[src/rtl/booth_pkg.sv]
// Shared definitions for the radix-4 Booth multiplier pipeline: digit
// encoding and the 3-bit multiplier-window recode function.
package booth_pkg;

  // Each Booth digit retires this many multiplier bits.
  localparam int BOOTH_RADIX_BITS = 2;

  typedef enum logic [2:0] {
    BD_ZERO = 3'd0,
    BD_POS1 = 3'd1,
    BD_POS2 = 3'd2,
    BD_NEG1 = 3'd3,
    BD_NEG2 = 3'd4
  } booth_digit_e;

  // Window is {b[2i+1], b[2i], b[2i-1]}; the bit below b[0] is an implicit 0.
  function automatic booth_digit_e booth_recode(input logic [2:0] bits);
    booth_digit_e d;
    d = BD_ZERO;
    case (bits)
      3'b000, 3'b111: d = BD_ZERO;
      3'b001, 3'b010: d = BD_POS1;
      3'b011:         d = BD_POS2;
      3'b100:         d = BD_NEG2;
      3'b101, 3'b110: d = BD_NEG1;
      default:        d = BD_ZERO;
    endcase
    return d;
  endfunction

endpackage

[src/rtl/booth_mult_pipe_stage.sv]
// One Booth digit step: recode the low multiplier window, add digit*a to
// the partial product, then arithmetic-shift {partial, multiplier} right by 2.
// Module name booth_stage; the file sits beside the top it serves.
module booth_stage
  import booth_pkg::*;
#(
  parameter int WIDTH = 32
) (
  input  logic                    clk,
  input  logic                    rst,
  input  logic                    en,
  input  logic                    vld_in,
  input  logic                    smode_in,
  input  logic [WIDTH-1:0]        a_in,
  input  logic signed [WIDTH+3:0] acc_in,
  input  logic [WIDTH+1:0]        mq_in,
  input  logic                    prev_in,
  output logic                    vld_out,
  output logic                    smode_out,
  output logic [WIDTH-1:0]        a_out,
  output logic signed [WIDTH+3:0] acc_out,
  output logic [WIDTH+1:0]        mq_out,
  output logic                    prev_out
);

  // EW: extended operand width. AW: partial-product width with headroom for
  // acc + 2*a without overflow.
  localparam int EW = WIDTH + 2;
  localparam int AW = EW + 2;

  booth_digit_e         digit;
  logic signed [AW-1:0] a_x;
  logic signed [AW-1:0] term;
  logic signed [AW-1:0] sum;

  // Recode the window, form digit*a (negatives as full-width two's complement) and accumulate
  always_comb begin
    digit = booth_recode({mq_in[1:0], prev_in});
    a_x   = {{(AW-WIDTH){smode_in & a_in[WIDTH-1]}}, a_in};
    term  = '0;
    case (digit)
      BD_ZERO: term = '0;
      BD_POS1: term = a_x;
      BD_POS2: term = a_x <<< 1;
      BD_NEG1: term = -a_x;
      BD_NEG2: term = -(a_x <<< 1);
      default: term = '0;
    endcase
    sum = acc_in + term;
  end

  // Stage valid bit: cleared asynchronously, holds while the pipe is stalled
  always_ff @(posedge clk or posedge rst) begin
    if (rst) begin
      vld_out <= 1'b0;
    end else if (en) begin
      vld_out <= vld_in;
    end
  end

  // Stage data: shifted partial product, remaining multiplier and carried operand
  always_ff @(posedge clk) begin
    if (en) begin
      smode_out <= smode_in;
      a_out     <= a_in;
      acc_out   <= sum >>> 2;
      mq_out    <= {sum[1:0], mq_in[EW-1:2]};
      prev_out  <= mq_in[1];
    end
  end

endmodule

[src/rtl/booth_mult_pipe.sv]
// Pipelined radix-4 Booth multiplier, signed or unsigned per operation.
// Operand capture stage, one stage per Booth digit, then an output register.
// The whole pipe advances together; a stalled output freezes every stage.
module booth_mult_pipe
  import booth_pkg::*;
#(
  parameter int WIDTH  = 32,
  parameter int PROD_W = 2 * WIDTH
) (
  input  logic              clk,
  input  logic              rst,
  input  logic              in_valid,
  output logic              in_ready,
  input  logic              signed_mode,
  input  logic [WIDTH-1:0]  a,
  input  logic [WIDTH-1:0]  b,
  output logic              out_valid,
  input  logic              out_ready,
  output logic [PROD_W-1:0] product,
  output logic              busy
);

  localparam int D  = WIDTH / BOOTH_RADIX_BITS + 1;
  localparam int EW = WIDTH + 2;
  localparam int AW = EW + 2;

  logic advance;

  logic             vld_p0;
  logic             smode_p0;
  logic [WIDTH-1:0] a_p0;
  logic [EW-1:0]    b_p0;

  // Index 0 is the operand capture stage; index k is the output of digit stage k.
  logic [D:0]           vld_p;
  logic                 smode_p [D+1];
  logic [WIDTH-1:0]     a_p     [D+1];
  logic signed [AW-1:0] acc_p   [D+1];
  logic [EW-1:0]        mq_p    [D+1];
  logic                 prev_p  [D+1];

  assign advance  = !out_valid | out_ready;
  assign in_ready = advance;
  assign busy     = (|vld_p) | out_valid;

  // Operand capture valid: a bubble enters as invalid on any advancing edge
  always_ff @(posedge clk or posedge rst) begin
    if (rst) begin
      vld_p0 <= 1'b0;
    end else if (advance) begin
      vld_p0 <= in_valid;
    end
  end

  // Operand capture data: multiplier extended here, multiplicand extended per stage
  always_ff @(posedge clk) begin
    if (advance) begin
      smode_p0 <= signed_mode;
      a_p0     <= a;
      b_p0     <= {{2{signed_mode & b[WIDTH-1]}}, b};
    end
  end

  assign vld_p[0]   = vld_p0;
  assign smode_p[0] = smode_p0;
  assign a_p[0]     = a_p0;
  assign acc_p[0]   = '0;
  assign mq_p[0]    = b_p0;
  assign prev_p[0]  = 1'b0;

  for (genvar k = 1; k <= D; k++) begin : g_stage
    booth_stage #(
      .WIDTH (WIDTH)
    ) u_stage (
      .clk       (clk),
      .rst       (rst),
      .en        (advance),
      .vld_in    (vld_p[k-1]),
      .smode_in  (smode_p[k-1]),
      .a_in      (a_p[k-1]),
      .acc_in    (acc_p[k-1]),
      .mq_in     (mq_p[k-1]),
      .prev_in   (prev_p[k-1]),
      .vld_out   (vld_p[k]),
      .smode_out (smode_p[k]),
      .a_out     (a_p[k]),
      .acc_out   (acc_p[k]),
      .mq_out    (mq_p[k]),
      .prev_out  (prev_p[k])
    );
  end

  // Output register: low PROD_W bits of {partial, shifted-in product bits}
  always_ff @(posedge clk or posedge rst) begin
    if (rst) begin
      out_valid <= 1'b0;
      product   <= '0;
    end else if (advance) begin
      out_valid <= vld_p[D];
      if (vld_p[D]) begin
        product <= {acc_p[D][PROD_W-EW-1:0], mq_p[D]};
      end
    end
  end

endmodule

[config.mk]
export PLATFORM = ihp-sg13g2
export DESIGN_NAME = booth_mult_pipe
export DESIGN_NICKNAME = d
export VERILOG_FILES = /design/src/rtl/booth_pkg.sv /design/src/rtl/booth_mult_pipe_stage.sv /design/src/rtl/booth_mult_pipe.sv
export SDC_FILE = /design/constraint.sdc
export NUM_CORES = 2
export LEC_CHECK = 0
export BUFFER_PORTS_ARGS = -buffer_cell sg13g2_buf_2
export CAP_MARGIN = 20
export CELL_PAD_IN_SITES_DETAIL_PLACEMENT = 1
export CELL_PAD_IN_SITES_GLOBAL_PLACEMENT = 1
export CORE_ASPECT_RATIO = 1.1
export CORE_MARGIN = 20
export CORE_UTILIZATION = 25
export DETAILED_ROUTE_END_ITERATION = 7
export PLACE_DENSITY_LB_ADDON = 0.08
export SLEW_MARGIN = 20
export SYNTH_ARGS = -nofsm -noshare
export SYNTH_HDL_FRONTEND = slang
export SYNTH_SLANG_ARGS = --single-unit
[constraint.sdc]
create_clock -name clk -period 5.3 [get_ports clk]
set_input_delay 0.265 -clock clk [delete_from_list [all_inputs] [get_ports clk]]
set_output_delay 0.265 -clock clk [all_outputs]
set_load 0.02 [all_outputs]
# Word-level counts from Yosys, hierarchy flattened
# Memory sizes are Yosys's and may differ from the RTL's. A register that Yosys moved wholly into a read port is not among the register bits.
# Index checks and enable logic that the tools add are counted.
[word_totals]
register_bits = 1842
rom_bits = 408
output_inout_bits = 67
n_memories = 17
[mem_list]
columns = ["memory", "words", "word_bits", "rd", "rd_clocked_by_memory_dff", "write_ports", "line", "text"]
rows = [
  ["(name not given)", 8, 3, 1, 1, 0, "booth_pkg.sv:20", "case (bits)"],
  ["(name not given)", 8, 3, 1, 1, 0, "booth_pkg.sv:20", ""],
  ["(name not given)", 8, 3, 1, 1, 0, "booth_pkg.sv:20", ""],
  ["(name not given)", 8, 3, 1, 1, 0, "booth_pkg.sv:20", ""],
  ["(name not given)", 8, 3, 1, 1, 0, "booth_pkg.sv:20", ""],
  ["(name not given)", 8, 3, 1, 1, 0, "booth_pkg.sv:20", ""],
  ["+11 memories", "-", "-", "-", "-", "-", "-", ""],
]
[classes]
addsub = 50
n_eq_ne = 68
mux = 34
bitwise = 19
n_reduce_logical = 3
[op_table]
columns = ["operator", "n"]
rows = [
  ["case mux 36 bit (4 select lines)", 15],
  ["negation 33 -> 36 bit", 15],
  ["negation 34 -> 36 bit", 15],
  ["adder 34 x 36 -> 36 bit", 14],
  ["case mux 34 bit (4 select lines)", 1],
  ["case mux 32 bit (4 select lines)", 1],
  ["== test 3 x 2 -> 1 bit (second input constant)", 34],
  ["negation 32 bit", 2],
  ["== test 3 x 1 -> 1 bit (second input constant)", 17],
  ["== test 3 bit (second input constant)", 17],
  ["two-way mux 3 bit", 17],
  ["adder 34 bit", 1],
  ["negation 33 -> 34 bit", 1],
  ["negation 34 bit", 1],
  ["adder 32 bit", 1],
  ["OR reduction 18 bit", 1],
  ["AND 1 bit", 17],
  ["OR 1 bit", 2],
  ["AND reduction 2 bit", 1],
  ["logical NOT 1 bit", 1],
]

# Longest topological paths before layout
[logic_depth]
depth_word = 4
ltp_mapped = 39
mapped_depth_nobuf = 25

# By module
# From an unflattened synthesis, not the netlist that was laid out.
[unflattened]
hier_cells = 18227
area_unflattened_um2 = 267038.7
[by_module_without_submodules]
columns = ["module", "instances", "cells_per_inst", "area_each_um2"]
rows = [
  ["booth_stage (g_stage[10].u_stage ...)", 16, 1055, 15158.3],
  ["booth_stage (g_stage[8].u_stage)", 1, 1055, 15156.5],
  ["booth_mult_pipe", 1, 292, 9349.6],
]

# Worst setup path before layout
# Ideal clock, no wire load.
[synth_timing]
path_type = "flip-flop to flip-flop"
start = "register g_stage[13].u_stage.a_out[1]"
end = "register g_stage[14].u_stage.acc_out[31]"
setup_ps = 127
arrival_ps = 3974
slack_ps = 1199
stages_incl_launch_ff = 33
path_cell_list = "dfrbpq_1 -> buf_16 -> or4_2 -> buf_2 -> nor4_2 -> xnor2_1 -> a221oi_1 -> nand2b_1 -> and4_1 -> a221oi_1 -> buf_8 -> a21oi_1 -> or4_1 -> buf_8 -> a221oi_1 -> or2_2 -> buf_8 -> a221oi_1 -> buf_4 -> o21ai_1 -> a21oi_2 -> a221oi_1 -> nor4_2 -> buf_8 -> a221oi_1 -> buf_4 -> nor4_1 -> nor4_2 -> a22oi_1 -> nor2_2 -> mux2_2 -> xnor2_1 -> o21ai_1"
[synth_via]
elab_chain_cells = 3
elab_cells_between_ends = 4
cone_classes = "3 x add/sub; 1 x mux"
[synth_lines]
columns = ["element", "line", "text"]
rows = [
  ["start: declaration", "booth_mult_pipe_stage.sv:20", "output logic [WIDTH-1:0] a_out,"],
  ["start signal: assignment", "booth_mult_pipe_stage.sv:65", "a_out <= a_in;"],
  ["negation 34 -> 36 bit or negation 33 -> 36 bit (tied branches)", "booth_mult_pipe_stage.sv:46, booth_mult_pipe_stage.sv:45", ""],
  ["case mux 36 bit (4 select lines) *", "booth_mult_pipe_stage.sv:41", "case (digit)"],
  ["adder 34 x 36 -> 36 bit *", "booth_mult_pipe_stage.sv:49", "sum = acc_in + term;"],
  ["end signal: assignment", "booth_mult_pipe_stage.sv:66", "acc_out <= sum >>> 2;"],
  ["end: declaration", "booth_mult_pipe_stage.sv:21", "output logic signed [WIDTH+3:0] acc_out,"],
]
# Mark *: on every way between the ends. The rest lies on a longest branch, timed or not.
# A chain may end at the register's enable or synchronous reset.

# Worst setup path in the final report
[layout_timing]
start = "register g_stage[5].u_stage.a_out[0]"
end = "register g_stage[6].u_stage.acc_out[31]"
[layout_via]
elab_chain_cells = 3
elab_cells_between_ends = 4
cone_classes = "3 x add/sub; 1 x mux"
[layout_lines]
columns = ["element", "line"]
rows = [
  ["start: declaration", "booth_mult_pipe_stage.sv:20"],
  ["start signal: assignment", "booth_mult_pipe_stage.sv:65"],
  ["negation 34 -> 36 bit or negation 33 -> 36 bit (tied branches)", "booth_mult_pipe_stage.sv:46, booth_mult_pipe_stage.sv:45"],
  ["case mux 36 bit (4 select lines) *", "booth_mult_pipe_stage.sv:41"],
  ["adder 34 x 36 -> 36 bit *", "booth_mult_pipe_stage.sv:49"],
  ["end signal: assignment", "booth_mult_pipe_stage.sv:66"],
  ["end: declaration", "booth_mult_pipe_stage.sv:21"],
]
# Marked as above.

==> metrics.json <==
{
  "timing": {
    "setup_ws_post_layout_ns": 0.505,
    "timing.hold.ws_ns": 0.281,
    "slew_headroom": 0.709,
    "drv_fanout": 4,
    "setup_viol": 0,
    "max_slew.worst_pin.slew_ns": 0.729,
    "hold_violations_final": 0,
    "setup_tns_ns": 0,
    "final_period_minus_worst_setup_slack_ns": 4.80,
    "fmaxAchievable_mhz": 209,
    "fin_worst_skew_ns": 0.0351,
    "period_share": 0.905,
    "rsz_0062_raised_after_global_routing": "no",
    "final-max-slew-violation-count": 0
  },
  "placement": {
    "post-place-ws_ns": 0.447,
    "dp_hpwl_mm": 509,
    "port_buffers": 135,
    "routabilityCongestion": 0.470,
    "detailed_place.area_um2": 246000
  },
  "yosys": {
    "number_of_synthesized_register_bits": 1860,
    "synth_sequential_area_ratio": 0.373,
    "yosysWarnings": 1,
    "synthXorXnorAreaFrac": 0.0780,
    "area_fraction_in_and_or_nand_and_nor_cells_after_synthesis": 0.191,
    "most_instantiated_library_cell_after_synthesis": "dfrbpq_1",
    "synth_top_flop_cell": "dfrbpq_1",
    "synthDistinctLibCells": 48,
    "yosys-top-cells-area": "dfrbpq_1 37%, mux2_1 8.3%, o21ai_1 6.3%",
    "synth.mux.area_fraction": 0.0831,
    "synth_commonest_cells": "1860 x dfrbpq_1, 1693 x o21ai_1, 1506 x buf_1",
    "main_combinational_cell_family_by_area_after_synthesis": "simple AND/OR/NAND/NOR gates",
    "synth_compound_gate_area_share": 0.167,
    "netlist_instances": 16846,
    "synth.top_cell.area_share": 0.373,
    "post-synth-top-area-cell": "dfrbpq_1",
    "mappedNetlistArea_um2": 244000,
    "syn_area_per_cell_um2": 14.5
  },
  "status": {
    "violations": "max-fanout violations",
    "outcome": "complete, but fails checks"
  },
  "clock_network": {
    "worstSkewPairLatency_ns": 0.53,
    "cts_max_level": 6,
    "cts_root_buffer": "buf_16",
    "total_cts_buffers": 302,
    "clock_slew_seen_by_the_registers_of_the_worst_setup_and_hold_paths_ns": 0.03,
    "clock_sinks": 1860,
    "cts_tree": "built",
    "postCtsResizedCells": 0,
    "cts-root-to-sink-buffers": 4
  },
  "die": {
    "core_area_um2": 972000,
    "floorplan_die_area_um2": 1060000,
    "x_dimension_of_the_die_um": 983,
    "number_of_primary_i_o_pins": 136,
    "fp.dieH_mm": 1.08,
    "std_cell_rows": 273,
    "initial_standard_cell_utilization_of_the_core": 0.251,
    "taps": 0
  },
  "layout": {
    "final_nets": 18196,
    "drive_gt1_frac": 0.0437,
    "finished_cell_area_um2": 263000,
    "layout-area-overhead-vs-synth_pct": 7.40
  },
  "setup_path": {
    "worstSetupStartpointType": "register",
    "crit_required_ns": 5.68,
    "worstPathBufferInverterCount": 2,
    "worst_r2r_path_depth": 26,
    "timing.critical_path.slowest_cell_delay_ns": 0.34,
    "cpLargestDelayFamily": "simple AND/OR/NAND/NOR gates",
    "cp_slowest_cell": "nor4_2",
    "critical_path.max_fanout": 8,
    "worst-setup-path-type": "reg -> reg",
    "worstSetupPathDepth": 26,
    "path_common_cell": "o21ai_1",
    "crit_arrival_ns": 5.18,
    "worst_setup_path_end_kind": "register"
  },
  "global_routing": {
    "metal3_usage": 0.109,
    "grt_antenna_before_repair": 18,
    "grt.metal2_usage": 0.193,
    "global_route.overflow_total": 0,
    "global_route_wire_length_before_repair_mm": 918,
    "grt_max_degree": 17,
    "track_usage": 0.0737,
    "grt.busiest_layer": "Metal2",
    "vias_in_the_first_global_route": 117191,
    "metal4_routing_resource_usage_after_global_routing": 0.000296
  },
  "routing": {
    "drt_iter0_drc": 4747,
    "final_antenna_net_count": 0,
    "post_drt_via_cell_ratio": 6.11,
    "drc_errors": 0,
    "routedWlPerCell_um": 34.5,
    "route.final.wire_length_mm": 626,
    "detailedRoute.firstPassIterationCount": 7,
    "route.vias.total": 110998
  },
  "min_path": {
    "hold_depth": 2,
    "hold_path.class": "reg -> reg"
  },
  "job": {
    "max_cap_viol_count": 0
  }
}
[worst reg2reg max path, stage by stage (launching register included)]
cell      delay [ns]
dfrbpq_1        0.25
nor4_2          0.34
nand4_1         0.33
or4_1           0.32
or4_1           0.26
nor2_2          0.15
nand3_1         0.23
nand2b_1        0.16
buf_1           0.15
a21oi_1         0.10
nand2b_1        0.09
o21ai_1         0.06
a21oi_1         0.27
inv_1           0.10
a21o_1          0.12
o21ai_1         0.05
or3_1           0.15
a221oi_1        0.12
nor3_2          0.22
a221oi_1        0.12
o21ai_1         0.13
a21o_1          0.16
a21oi_2         0.11
o21ai_1         0.24
mux2_1          0.22
xnor2_1         0.10
a21oi_1         0.09
[kinds of logic after synthesis]
family | after synthesis
flops | 1860
other cells | 1
simple gates | 5352
mux | 1119
buf+inv | 3047
compound gates | 4154
xor+xnor | 1313
[metal layers]
layer,share of wire,up-vias,wire length [um]
Metal1,-,58625,-
Metal2,0.59,51450,368000
Metal3,0.40,917,251000
Metal4,0.011,6,6790
Metal5,0.00011,-,67
[path summary, 6_finish.rpt]
kind	startpoint	to	slack (ns)
max	g_stage[5].u_stage.a_out[0]	g_stage[6].u_stage.acc_out[31]	0.50
max in group asynchronous	rst	product[9]	4.08
min reg2reg	g_stage[17].u_stage.acc_out[18]	g_stage[17].u_stage.acc_out[18]	0.28
min in group asynchronous	rst	product[23]	0.45
min	g_stage[17].u_stage.acc_out[18]	g_stage[17].u_stage.acc_out[18]	0.28
max reg2reg	g_stage[5].u_stage.a_out[0]	g_stage[6].u_stage.acc_out[31]	0.50
[cells in the final DEF, fill, tap and decap left out, types with 12 or more instances in the layout]
cell type,instances
nor2b_2,13
tiehi,1777
a221oi_1,128
nor3_2,56
and2_1,221
inv_2,12
mux2_1,1118
nor2_2,50
xnor2_1,914
and4_1,14
buf_16,325
buf_1,1384
dlygate4sd3_1,116
nand2b_1,432
inv_1,541
or3_1,137
or4_1,65
or2_1,191
nor4_1,77
xor2_1,399
dfrbpq_1,1860
nor2_1,1417
nand3_1,373
a21oi_2,55
o21ai_1,1693
a22oi_1,589
nor4_2,52
nand3b_1,91
nand2_1,1326
a21oi_1,1425
buf_2,185
a21o_1,261
nor3_1,390
and3_1,80
nand4_1,107
nor2b_1,231
[stage by stage]
| step | util | cells |
|---|---|---|
| after floorplan | - | 18622 |
| after global placement | 0.253 | 17705 |
| after detailed placement | 0.253 | 17706 |
| after CTS | 0.270 | 18147 |
| after global routing | 0.270 | 18155 |
| final | 0.270 | 18161 |
[timing repair]
| item | CTS | global route |
|---|---|---|
| endpoints found under the hold margin | 70 | 2 |
| setup buffers | 0 | 1 |
| hold buffers | 114 | 2 |
| endpoints found under the setup margin | 0 | 4 |
[state kept, by name, summed over array words and instances, names as in the netlist]
name	cells
g_stage.u_stage.mq_out	562
g_stage.u_stage.acc_out	556
g_stage.u_stage.a_out	512
product	64
g_stage.u_stage.digit	50
b_p0	33
a_p0	32
g_stage.u_stage.vld_out	17
g_stage.u_stage.prev_out	16
g_stage.u_stage.smode_out	15
out_valid	1
smode_p0	1
vld_p0	1
[layout make-up]
| type | count | area [um^2] |
|---|---|---|
| inverters | 556 | 3070 |
| fillers | 71269 | 710000 |
| repair buffers | 1692 | 13700 |
| multi-input cells | 11938 | 127000 |
| diodes | 11 | 59.9 |
| tie cells | 1777 | 12900 |
| clock buffers | 326 | 14800 |
| clock inverters | 1 | 5.44 |
| flip-flops and latches | 1860 | 91100 |
Power is not shown: default switching activity piles up to over one toggle a cycle in this logic, so the estimate is an artifact.
